==> config.mk <==
export PLATFORM = ihp-sg13g2
export DESIGN_NAME = crc8_frame_sequencer_flat
export DESIGN_NICKNAME = d
export VERILOG_FILES = /design/src/rtl/crc8_frame_sequencer_if.sv /design/src/rtl/crc8_frame_sequencer.sv /design/src/flat_wrapper.sv
export SDC_FILE = /design/constraint.sdc
export NUM_CORES = 1
export LEC_CHECK = 0
export BUFFER_PORTS_ARGS = -buffer_cell sg13g2_buf_2
export CORE_ASPECT_RATIO = 0.7
export CORE_UTILIZATION = 36
export DETAILED_ROUTE_END_ITERATION = 8
export PLACE_DENSITY = 0.54
export SYNTH_ARGS = -nofsm -noshare
export SYNTH_HDL_FRONTEND = slang
export SYNTH_SLANG_ARGS = --single-unit
==> constraint.sdc <==
create_clock -name clk -period 1.7 [get_ports clk]
set_input_delay 0.085 -clock clk [delete_from_list [all_inputs] [get_ports clk]]
set_output_delay 0.085 -clock clk [all_outputs]
set_load 0.02 [all_outputs]
==> src/rtl/crc8_frame_sequencer_if.sv <==
// Stream, lookup-table and result signals of the CRC-8 frame sequencer.
// master: the side that feeds bytes and supplies the table;
// slave: the sequencer itself.
interface crc8_frame_sequencer_if;
    logic       startFrame;
    logic       modeCheck;
    logic [7:0] dataIn;
    logic       dataValid;
    logic       dataReady;
    logic [7:0] tableIndex;
    logic [7:0] tableResult;
    logic [7:0] crcOut;
    logic       crcValid;
    logic       crcOk;
    logic       busy;

    modport master (
        output startFrame, modeCheck, dataIn, dataValid, tableResult,
        input  dataReady, tableIndex, crcOut, crcValid, crcOk, busy
    );

    modport slave (
        input  startFrame, modeCheck, dataIn, dataValid, tableResult,
        output dataReady, tableIndex, crcOut, crcValid, crcOk, busy
    );
endinterface

==> src/rtl/crc8_frame_sequencer.sv <==
// CRC-8 (poly 0x07) frame sequencer.
// The block accumulates FRAME_LEN payload bytes, plus one trailing CRC byte in
// check mode, through an external byte lookup table. It then reports the final
// CRC register value with a one-cycle crcValid pulse.
//
// state  | meaning
// IDLE   | waiting for startFrame; stream input ignored
// ACCUM  | accepting bytes, dataReady high
// DONE   | one-cycle result strobe, then back to IDLE
module crc8_frame_sequencer #(
    parameter int         FRAME_LEN = 4,
    parameter logic [7:0] CRC_INIT  = 8'h00
) (
    input  logic                 clk,
    input  logic                 rst,
    crc8_frame_sequencer_if.slave bus
);

    typedef enum logic [1:0] {
        S_IDLE,
        S_ACCUM,
        S_DONE
    } state_t;

    // Nine-bit count so that FRAME_LEN=255 in check mode (256 bytes) cannot wrap.
    localparam logic [8:0] TARGET_GEN = 9'(FRAME_LEN);
    localparam logic [8:0] TARGET_CHK = 9'(FRAME_LEN + 1);

    state_t     state_q;
    logic [7:0] crc_q;
    logic [8:0] cnt_q;
    logic       mode_q;
    logic       ready_q;
    logic       valid_q;
    logic       busy_q;
    logic [7:0] crc_out_q;
    logic       ok_q;

    logic [8:0] cnt_d;
    logic [8:0] target;
    logic       accept;
    logic       last_byte;

    // Byte acceptance and end-of-frame detection for the current ACCUM cycle.
    always_comb begin
        target    = mode_q ? TARGET_CHK : TARGET_GEN;
        cnt_d     = cnt_q + 9'd1;
        accept    = bus.dataValid & ready_q;
        last_byte = accept && (cnt_d == target);
    end

    // Frame FSM with all outputs registered.
    always_ff @(posedge clk or posedge rst) begin
        if (rst) begin
            state_q   <= S_IDLE;
            crc_q     <= CRC_INIT;
            cnt_q     <= 9'd0;
            mode_q    <= 1'b0;
            ready_q   <= 1'b0;
            valid_q   <= 1'b0;
            busy_q    <= 1'b0;
            crc_out_q <= 8'h00;
            ok_q      <= 1'b0;
        end else begin
            valid_q <= 1'b0;
            case (state_q)
                S_IDLE: begin
                    if (bus.startFrame) begin
                        state_q <= S_ACCUM;
                        crc_q   <= CRC_INIT;
                        cnt_q   <= 9'd0;
                        mode_q  <= bus.modeCheck;
                        ready_q <= 1'b1;
                        busy_q  <= 1'b1;
                    end
                end
                S_ACCUM: begin
                    if (accept) begin
                        crc_q <= bus.tableResult;
                        cnt_q <= cnt_d;
                    end
                    // The result registers take the final table output directly,
                    // so crcOut equals the CRC register throughout DONE.
                    if (last_byte) begin
                        state_q   <= S_DONE;
                        ready_q   <= 1'b0;
                        valid_q   <= 1'b1;
                        crc_out_q <= bus.tableResult;
                        ok_q      <= mode_q & (bus.tableResult == 8'h00);
                    end
                end
                S_DONE: begin
                    state_q <= S_IDLE;
                    busy_q  <= 1'b0;
                end
                default: begin
                    state_q <= S_IDLE;
                    ready_q <= 1'b0;
                    busy_q  <= 1'b0;
                end
            endcase
        end
    end

    assign bus.tableIndex = crc_q ^ bus.dataIn;
    assign bus.dataReady  = ready_q;
    assign bus.crcValid   = valid_q;
    assign bus.crcOut     = crc_out_q;
    assign bus.crcOk      = ok_q;
    assign bus.busy       = busy_q;

endmodule

==> src/flat_wrapper.sv <==
// flat-port wrapper written by rule: the top's interface ports become plain ports
module crc8_frame_sequencer_flat 
#(
    parameter int         FRAME_LEN = 4,
    parameter logic [7:0] CRC_INIT  = 8'h00
)
  (clk, rst, bus_startFrame, bus_modeCheck, bus_dataIn, bus_dataValid, bus_tableResult, bus_dataReady, bus_tableIndex, bus_crcOut, bus_crcValid, bus_crcOk, bus_busy);
  crc8_frame_sequencer_if bus_i ();
  input  logic clk;
  input  logic rst;
  input wire logic [$bits(bus_i.startFrame)-1:0] bus_startFrame;
  input wire logic [$bits(bus_i.modeCheck)-1:0] bus_modeCheck;
  input wire logic [$bits(bus_i.dataIn)-1:0] bus_dataIn;
  input wire logic [$bits(bus_i.dataValid)-1:0] bus_dataValid;
  input wire logic [$bits(bus_i.tableResult)-1:0] bus_tableResult;
  output wire logic [$bits(bus_i.dataReady)-1:0] bus_dataReady;
  output wire logic [$bits(bus_i.tableIndex)-1:0] bus_tableIndex;
  output wire logic [$bits(bus_i.crcOut)-1:0] bus_crcOut;
  output wire logic [$bits(bus_i.crcValid)-1:0] bus_crcValid;
  output wire logic [$bits(bus_i.crcOk)-1:0] bus_crcOk;
  output wire logic [$bits(bus_i.busy)-1:0] bus_busy;
  assign bus_i.startFrame = bus_startFrame;
  assign bus_i.modeCheck = bus_modeCheck;
  assign bus_i.dataIn = bus_dataIn;
  assign bus_i.dataValid = bus_dataValid;
  assign bus_i.tableResult = bus_tableResult;
  assign bus_dataReady = bus_i.dataReady;
  assign bus_tableIndex = bus_i.tableIndex;
  assign bus_crcOut = bus_i.crcOut;
  assign bus_crcValid = bus_i.crcValid;
  assign bus_crcOk = bus_i.crcOk;
  assign bus_busy = bus_i.busy;
  crc8_frame_sequencer #(.FRAME_LEN(FRAME_LEN), .CRC_INIT(CRC_INIT)) u_core (.clk(clk), .rst(rst), .bus(bus_i));
endmodule
Yosys cells after proc, flatten, opt, wreduce, memory -nomap -nowiden
Index checks and enable logic that the tools add are counted.
{ "totals": {"mem_bits_ro": 0, "ramBits": 0, "latchBits": 0, "in_bits": 21, "out_inout_bits": 20, "reg_bits": 32, "memories": 0} }
{ "op_classes": {"n_addsub": 1, "magnitude_cmp": 0, "reduce_logical": 10, "div": 0, "n_mul": 0, "mux": 16, "n_eq_ne": 6, "shift": 0, "bitwise": 5} }
{ "ops": {"columns": ["cell", "n"], "rows": [
  ["9-bit two-way mux", 2],
  ["9-bit one-hot mux with 2 select lines", 1],
  ["8-bit two-way mux", 2],
  ["8-bit one-hot mux with 2 select lines", 1],
  ["9-bit by 1-bit adder with 9-bit output (second input constant)", 1],
  ["9-bit equality test", 1],
  ["8-bit zero test", 1],
  ["2-bit AND reduction", 4],
  ["8-bit bitwise XOR", 1],
  ["3-bit AND reduction", 2],
  ["1-bit two-way mux", 5],
  ["2-bit two-way mux", 2],
  ["2-bit by 1-bit inequality test with 1-bit output (second input constant)", 2],
  ["2-bit one-hot mux with 2 select lines", 1],
  ["1-bit one-hot mux with 3 select lines", 1],
  ["1-bit AND", 2],
  ["2-bit by 1-bit equality test with 1-bit output (second input constant)", 1],
  ["2-bit equality test (second input constant)", 1],
  ["2-bit zero test", 1],
  ["2-bit inequality test (second input constant)", 1],
  ["1-bit inverter", 2],
  ["1-bit one-hot mux with 2 select lines", 1],
  ["2-bit nonzero test", 1],
  ["1-bit logical AND", 1]
]} }

Longest topological paths before layout
Gate-level depths: netlist of run 1.
{ "logic_depth": {"depth_word": 5, "mapped_depth": 7, "mapped_depth_nobuf": 5} }

Worst setup path after synthesis of run 1
No wires, ideal clock.
{ "synth_timing": {"path_kind": "register to register", "from": "reg u_core.cnt_q[2]", "to": "reg u_core.ok_q, in the netlist u_core.bus.crcOk", "n_path_buf": 2, "period_less_slack_ns": 1.303, "setup_ns": 0.119, "path_slack_ns": 0.397, "path_stages_with_launch": 8, "arrival_ns": 1.184, "cell_sequence": "dfrbpq_1 and4_1 buf_8 nand4_1 a221oi_1 nand2_2 buf_8 mux2_1"} }
{ "synth_via": {"elab_chain_len": 4} }
{ "synth_lines": {"columns": ["item", "line", "text"], "rows": [
  ["start, declared", "crc8_frame_sequencer.sv:31", "logic [8:0] cnt_q;"],
  ["start signal, assigned", "crc8_frame_sequencer.sv:80", "cnt_q <= cnt_d;"],
  ["9-bit by 1-bit adder with 9-bit output", "crc8_frame_sequencer.sv:47", "cnt_d = cnt_q + 9'd1;"],
  ["9-bit equality test", "crc8_frame_sequencer.sv:49", "last_byte = accept && (cnt_d == target);"],
  ["1-bit logical AND", "crc8_frame_sequencer.sv:49", null],
  ["2-bit AND reduction (no line)", null, null],
  ["end signal, assigned", "crc8_frame_sequencer.sv:89", "ok_q <= mode_q & (bus.tableResult == 8'h00);"],
  ["end, declared", "crc8_frame_sequencer.sv:37", "logic ok_q;"]
]} }
Every way passes these cells.
A chain may end at the register's enable or synchronous reset.

Worst setup path in the final report of run 1
{ "layout_timing": {"from": "reg u_core.cnt_q[2]", "to": "reg u_core.crc_out_q[0], in the netlist u_core.bus.crcOut[0]"} }
{ "layout_via": {"elab_chain_len": 4} }
{ "layout_lines": {"columns": ["item", "line", "text"], "rows": [
  ["9-bit by 1-bit adder with 9-bit output", "crc8_frame_sequencer.sv:47", null],
  ["9-bit equality test", "crc8_frame_sequencer.sv:49", null],
  ["1-bit logical AND", "crc8_frame_sequencer.sv:49", null],
  ["2-bit AND reduction (no line)", null, null],
  ["end signal, assigned", "crc8_frame_sequencer.sv:88", "crc_out_q <= bus.tableResult;"],
  ["end, declared", "crc8_frame_sequencer.sv:36", "logic [7:0] crc_out_q;"]
]} }
Every way passes these cells.

==> summary.txt, run 1 <==
Outcome
  • Status: finished, final reports clean

Cells and area
  • Filler-free cell count of the finished design: 203
  • Area Overhead vs Synth: 18.7%
  • Filler cells: 462
  • Nets@finish: 226
  • Final Core Density: 0.440
  • Share of cells above drive strength 1: 0.256
  • Ant. Diodes: 0

CTS
  • H-tree levels: 3
  • TritonCTS clock tree: done
  • Total CTS buffers: 9
  • Max Root-Sink Buffers: 2
  • Clk pin slew, worst setup/hold paths: 0.04 ns
  • CTS resizes: 0
  • Post CTS Setup Buffer Count: 0
  • Worst skew pair latency: around 0.22 ns
  • Root Buffer: buf_4
  • Hold buffer count at CTS: 0
  • Clk sinks: 32

Route
  • WL Metal3: 2600 um
  • Max layer used: Metal5
  • Routed WL: 5540 um
  • DRT Metal2 WL: 2810 um
  • First-pass DRT Iterations: 4
  • Vias: 1243
  • Vias per cell: 6.12
  • Routed Antenna Nets: 0
  • Wire length per cell: 27.3 um
  • Initial DRC Count: 108
  • Metal4 wire len: 132 um
  • DRC violations left: 0

Setup path
  • Crit path launch type: register
  • CP required: approximately 1.8 ns
  • CP max-delay cell: a221oi_1
  • Crit path largest cell delay: 0.29 ns
  • Cell chain of the critical path: and4_1 -> nand4_1 -> a221oi_1 -> nand2_2 -> buf_4 -> mux2_1
  • Worst r2r path cells: 6
  • Critical path class: register to register
  • Crit Path Max Fanout: 7
  • WP data arrival: 1.60 ns
  • CP endpoint kind: register

STA
  • Worst-Margin Slew: 0.271 ns
  • Max-fanout violation count: 0
  • Fin. max-slew vios: 0
  • Worst Skew: 0.00542 ns
  • Max frequency: roughly 670 MHz
  • Relative slew margins: 0.892
  • Finish-stage setup viols: 0
  • Worst setup margin: about 0.20 ns
  • Min Hold Slack: 0.0582 ns
  • RSZ-0062 raised after global routing: no
  • Fin. Hold Viols: 0
  • Crit share post-route: 0.882
  • TNS Setup: 0 ns
  • Tmin final: 1.50 ns

Pwr
  • Worst VDD drop: 0.00670 V
  • Leak Pwr: between 0.2 and 0.3 uW
  • Pwr dens: 794 mW/mm^2

Floorplanning
  • Tap Count: 0
  • Die footprint: approximately 0.015 mm^2
  • IO Pins: 41
  • Placement Rows: 19
  • Core ar.: 0.00748 mm^2
  • Initial Util: 0.371
  • Die width: 140 um
  • Chip height: 108 um

Synthesis
  • Xor/xnor share of the synthesized area: 0.0419
  • Area contributors post-synth: dfrbpq_1, mux2_1, o21ai_1, xor2_1, a22oi_1
  • Synth Area per Inst: about 19 um^2
  • Synthesized flop and latch total: 32
  • Syn. warnings: 1
  • Proportion of synthesized area in mux cells: 0.0655
  • Compound-Gate Fraction of Synth Area: 0.138
  • Distinct cells, synth: 26
  • Commonest cells in the netlist: dfrbpq_1, o21ai_1, inv_1, mux2_1, a22oi_1
  • Yosys top cell by area: dfrbpq_1
  • Largest family of logic cells by synthesized area: simple AND/OR/NAND/NOR gates
  • Syn_nets: 168
  • Sequential area share after synthesis: 0.566
  • Simple-Gate Fraction of Synth Area: 0.139
  • Most common cell in the netlist: dfrbpq_1
  • Post-synth top area share: 0.566
  • Synth Flop Type: dfrbpq_1
  • Cell area after synthesis: 0.00277 mm^2
  • Mapped Cells: 147

Global routing
  • Largest net degree at the start of global routing: 9
  • Global route overflow: 0
  • Number of global-route vias before repair: between 1000 and 1500
  • Gr usage total: 0.0528
  • Initial antenna violation count: 0
  • First-pass GRT wire length: ~8600 um

Placed design
  • Final Wtd Congestion: 0.469
  • DP HPWL: 4350 um
  • Setup slack at placement: approximately 0.22 ns
  • DP Cell Count: 194
  • PortBufs: 40

Flow run
  • Max_cap viols: 0

Min path
  • Hold crit path type: input port to register
  • Hold path depth: 2
## cells by family after synthesis
kind of cell / Yosys count
compound gates: 37
xor+xnor: 8
simple gates: 42
mux: 10
buf+inv: 18
flops: 32
## routing by layer
layer   GRT usage  vias to the layer above
Metal3     0.0857                       29
Metal4          0                        2
Metal1          -                      661
Metal5          0                        -
Metal2      0.130                      551
## power by group
part	switching, uW	internal (uW)	total, uW
Clock	175	193	369
Sequential	130	1370	1500
Combinational	415	330	746
## cell type report
cell class                      count  area [um^2]  share of cell area
Sequential cell                    32         1570               0.476
Multi-Input combinational cell     97         1070               0.324
Inverter                           13         70.8              0.0215
Clock buffer                        9          131              0.0397
Timing Repair Buffer               52          457               0.139
## sequential cells by signal, indices dropped and copies added, names as in the netlist
signal                count
u_core.bus.crcOk          1
u_core.bus.crcOut         8
u_core.state_q            2
u_core.crc_q              8
u_core.mode_q             1
u_core.bus.busy           1
u_core.bus.dataReady      1
u_core.cnt_q              9
u_core.bus.crcValid       1
## critical path: cells and delay by family, from the launching register on
kind                   cells  cell delay (ns)
AND/OR/NAND/NOR            3             0.59
flip-flops                 1             0.24
buffers and inverters      1             0.13
AO/OA/AOI/OAI              1             0.29
multiplexers               1             0.13
## cell usage in the layout (no fill, tap or decap), types with 6 or more instances in the layout
master / n
buf_2: 40
dfrbpq_1: 32
o21ai_1: 15
inv_1: 13
buf_1: 11
mux2_1: 10
buf_4: 10
a22oi_1: 9
xor2_1: 8
nor2_1: 7
nand3_1: 6
nand2_1: 6
a21oi_1: 6
## worst paths after layout
| kind | start | to | slack [ns] |
|---|---|---|---|
| setup / recovery | u_core.cnt_q[2]$_DFFE_PP0P_ | u_core.bus.crcOut[0]$_DFFE_PP0P_ | 0.20 |
| hold / removal | bus_modeCheck | u_core.mode_q$_DFFE_PP0P_ | 0.06 |
| setup reg to reg | u_core.cnt_q[2]$_DFFE_PP0P_ | u_core.bus.crcOut[0]$_DFFE_PP0P_ | 0.20 |
| hold reg to reg | u_core.crc_q[6]$_DFFE_PP0P_ | u_core.crc_q[6]$_DFFE_PP0P_ | 0.31 |
| max in group asynchronous | rst | u_core.cnt_q[7]$_DFFE_PP0P_ | 1.11 |
| min in group asynchronous | rst | u_core.crc_q[6]$_DFFE_PP0P_ | 0.30 |
## through the flow
stage	area [um^2]	total power [uW]
6_report	3290	2610
4_1_cts	3290	2640
3_5_place_dp	3160	2270
3_3_place_gp	3160	2250
5_1_grt	3290	2760
2_1_floorplan	2770	1960
No activity file was read; power rests on OpenSTA's default activity.
==> run 2, diff against run 1 <==
- CELL_PAD_IN_SITES_DETAIL_PLACEMENT: default -> 0
- CELL_PAD_IN_SITES_GLOBAL_PLACEMENT: default -> 1
- PLACE_DENSITY: 0.54 -> 0.69
- clock period: 1.7 -> 1.24 ns (I/O delays scaled with it)
==> run 2 against run 1 <==
Against the previous run:
- the flow now finishes with violations (negative setup slack)
- critical path depth unchanged
- via count increased by 3.7%
- setup slack got worse by 0.21 ns
- clock power increased by 53%
- combinational power increased by 46%
- register-to-register slack got worse by 0.21 ns
- worst hold slack got worse by 0.013 ns
- wire length decreased by 0.65%
- sequential cell count unchanged
==> summary.txt, run 2 (synthesized netlist as in run 1, its figures left out) <==
Outcome
  • Status: complete, but fails checks
  • Violations in the final reports: negative setup slack

Global routing
  • First-pass GRT wire length: 8920 um
  • Gr usage total: 0.0541
  • Global route overflow: 0
  • Number of global-route vias before repair: 1380
  • Initial antenna violation count: 0
  • Largest net degree at the start of global routing: 9

Cells and area
  • Ant. Diodes: 0
  • Area Overhead vs Synth: 25.5%
  • Nets@finish: 240
  • Final Core Density: 0.465
  • Largest register FFs: 9
  • Filler cells: 459
  • Commonest non-fill, non-tap cell in the layout: buf_2
  • Share of cells above drive strength 1: 0.279
  • Most frequent cells in the layout: buf_2, dfrbpq_1, buf_1
  • Most flop-heavy register: u_core.cnt_q

STA
  • Relative slew margins: 0.907
  • RSZ-0062 raised after global routing: yes
  • TNS Setup: -0.0121 ns
  • Max frequency: 799 MHz
  • Worst Skew: 0.00620 ns
  • Tmin final: approximately 1.3 ns
  • Fin. max-slew vios: 0
  • Crit share post-route: 1.01
  • Worst setup margin: -0.0121 ns
  • Fin. Hold Viols: 0
  • Finish-stage setup viols: 1
  • Max-fanout violation count: 0
  • Worst-Margin Slew: 0.233 ns

Flow run
  • Max_cap viols: 0

CTS
  • Clk sinks: 32
  • Max Root-Sink Buffers: 2
  • H-tree levels: 3
  • TritonCTS clock tree: done
  • Root Buffer: buf_4
  • Total CTS buffers: 9
  • Clk pin slew, worst setup/hold paths: 0.04 ns
  • Worst skew pair latency: 0.23 ns

Pwr
  • Worst VDD drop: 0.00865 V
  • Pwr dens: between 1000 and 1500 mW/mm^2
  • Comb pwr share: 0.295
  • Psw: about 1000 uW
  • Int Power: ~2700 uW
  • Seq pwr share: 0.552
  • Sw frac: 0.271
  • Clock power share: 0.153
  • Leak Pwr: around 0.27 uW

Route
  • DRT Metal2 WL: between 2000 and 3000 um
  • Max layer used: Metal4
  • First-pass DRT Iterations: 4
  • Wire length per cell: approximately 25 um
  • WL Metal3: between 2000 and 3000 um
  • Vias per cell: 5.81
  • Initial DRC Count: 52
  • Metal4 wire len: 68 um
  • DRC violations left: 0
  • Routed WL: 5510 um
  • Routed Antenna Nets: 0
  • Vias: 1289

Floorplanning
  • Core ar.: 0.00748 mm^2
  • Die footprint: about 0.015 mm^2
  • Initial Util: 0.371
  • Tap Count: 0
  • Placement Rows: 19
  • IO Pins: 41
  • Die width: 140 um
  • Chip height: roughly 110 um

Setup path
  • Most frequent CP cell: nand4_1
  • Crit Path Max Fanout: 3
  • WP data arrival: approximately 1.4 ns
  • Crit path largest cell delay: 0.25 ns
  • Cell chain of the critical path: and4_1 -> nand4_1 -> a221oi_1 -> buf_2 -> nand4_1 -> nor2b_1
  • Critical path class: register to register
  • Crit path launch type: register
  • CP max-delay cell: a221oi_1
  • CP required: 1.35 ns
  • Reg2Reg Setup Slack: -0.01 ns
  • CP endpoint kind: register
  • WP buf/inv: 1
  • CP top delay family: simple AND/OR/NAND/NOR gates

Min path
  • Hold crit path type: input port to register

Placed design
  • DP HPWL: ~4200 um
  • PortBufs: 40
  • Final Wtd Congestion: 0.472
-- run 2: worst paths after layout --
kind,end,cells after the start,from
max reg2reg,u_core.state_q[0]$_DFFE_PP0P_,6,u_core.cnt_q[2]$_DFFE_PP0P_
max in group asynchronous,u_core.bus.crcValid$_DFF_PP0_,3,rst
min,u_core.crc_q[1]$_DFFE_PP0P_,3,bus_tableResult[1]
min in group asynchronous,u_core.bus.busy$_DFFE_PP0P_,2,rst
max,u_core.state_q[0]$_DFFE_PP0P_,6,u_core.cnt_q[2]$_DFFE_PP0P_
min reg2reg,u_core.bus.busy$_DFFE_PP0P_,2,u_core.bus.busy$_DFFE_PP0P_
-- run 2: what timing repair did --
item | CTS | global route
resized for setup | 4 | 1
hold buffers | 0 | 1
pin swaps | 1 | 3
endpoints found under the hold margin | 0 | 1
endpoints found under the setup margin | 11 | 11
setup buffers | 1 | 1
-- run 2: layout make-up --
| cell class | instances | area (um^2) | share of cell area |
|---|---|---|---|
| inverters | 13 | 70.8 | 0.0203 |
| repair buffers | 66 | 599 | 0.172 |
| multi-input cells | 97 | 1070 | 0.307 |
| flip-flops and latches | 32 | 1570 | 0.452 |
| clock buffers | 14 | 167 | 0.0480 |
-- run 2: per-layer routing --
layer | vias up | track usage
Metal1 | 691 | -
Metal2 | 579 | 0.133
Metal3 | 19 | 0.0885
Metal4 | 0 | 0
Metal5 | - | 0
-- run 2: power by group through the flow --
stage / sequential (uW) / combinational [uW] / clock, uW
after global placement: 2040 / 1080 / 0
after floorplan: 2110 / 589 / 0
after detailed placement: 2050 / 1080 / 0
final: 2030 / 1090 / 563
after global routing: 2060 / 1200 / 635
after CTS: 2030 / 1100 / 577
-- run 2: worst min-delay path, stage by stage --
cell	delay, ns
buf_2	0.07
a22oi_1	0.08
inv_1	0.03
-- run 2: per-stage QoR --
step                setup slack [ns]  hold slack [ns]  instances  cell area [um^2]  total power (uW)
floorplan                    -0.0164            0.187        147              2780              2700
global placement              0.0276            0.259        205              3260              3110
detailed placement           -0.0265            0.252        205              3260              3140
CTS                          0.00898           0.0145        220              3450              3710
global route                  -0.100           0.0101        222              3480              3900
finish                       -0.0121           0.0450        222              3480              3680
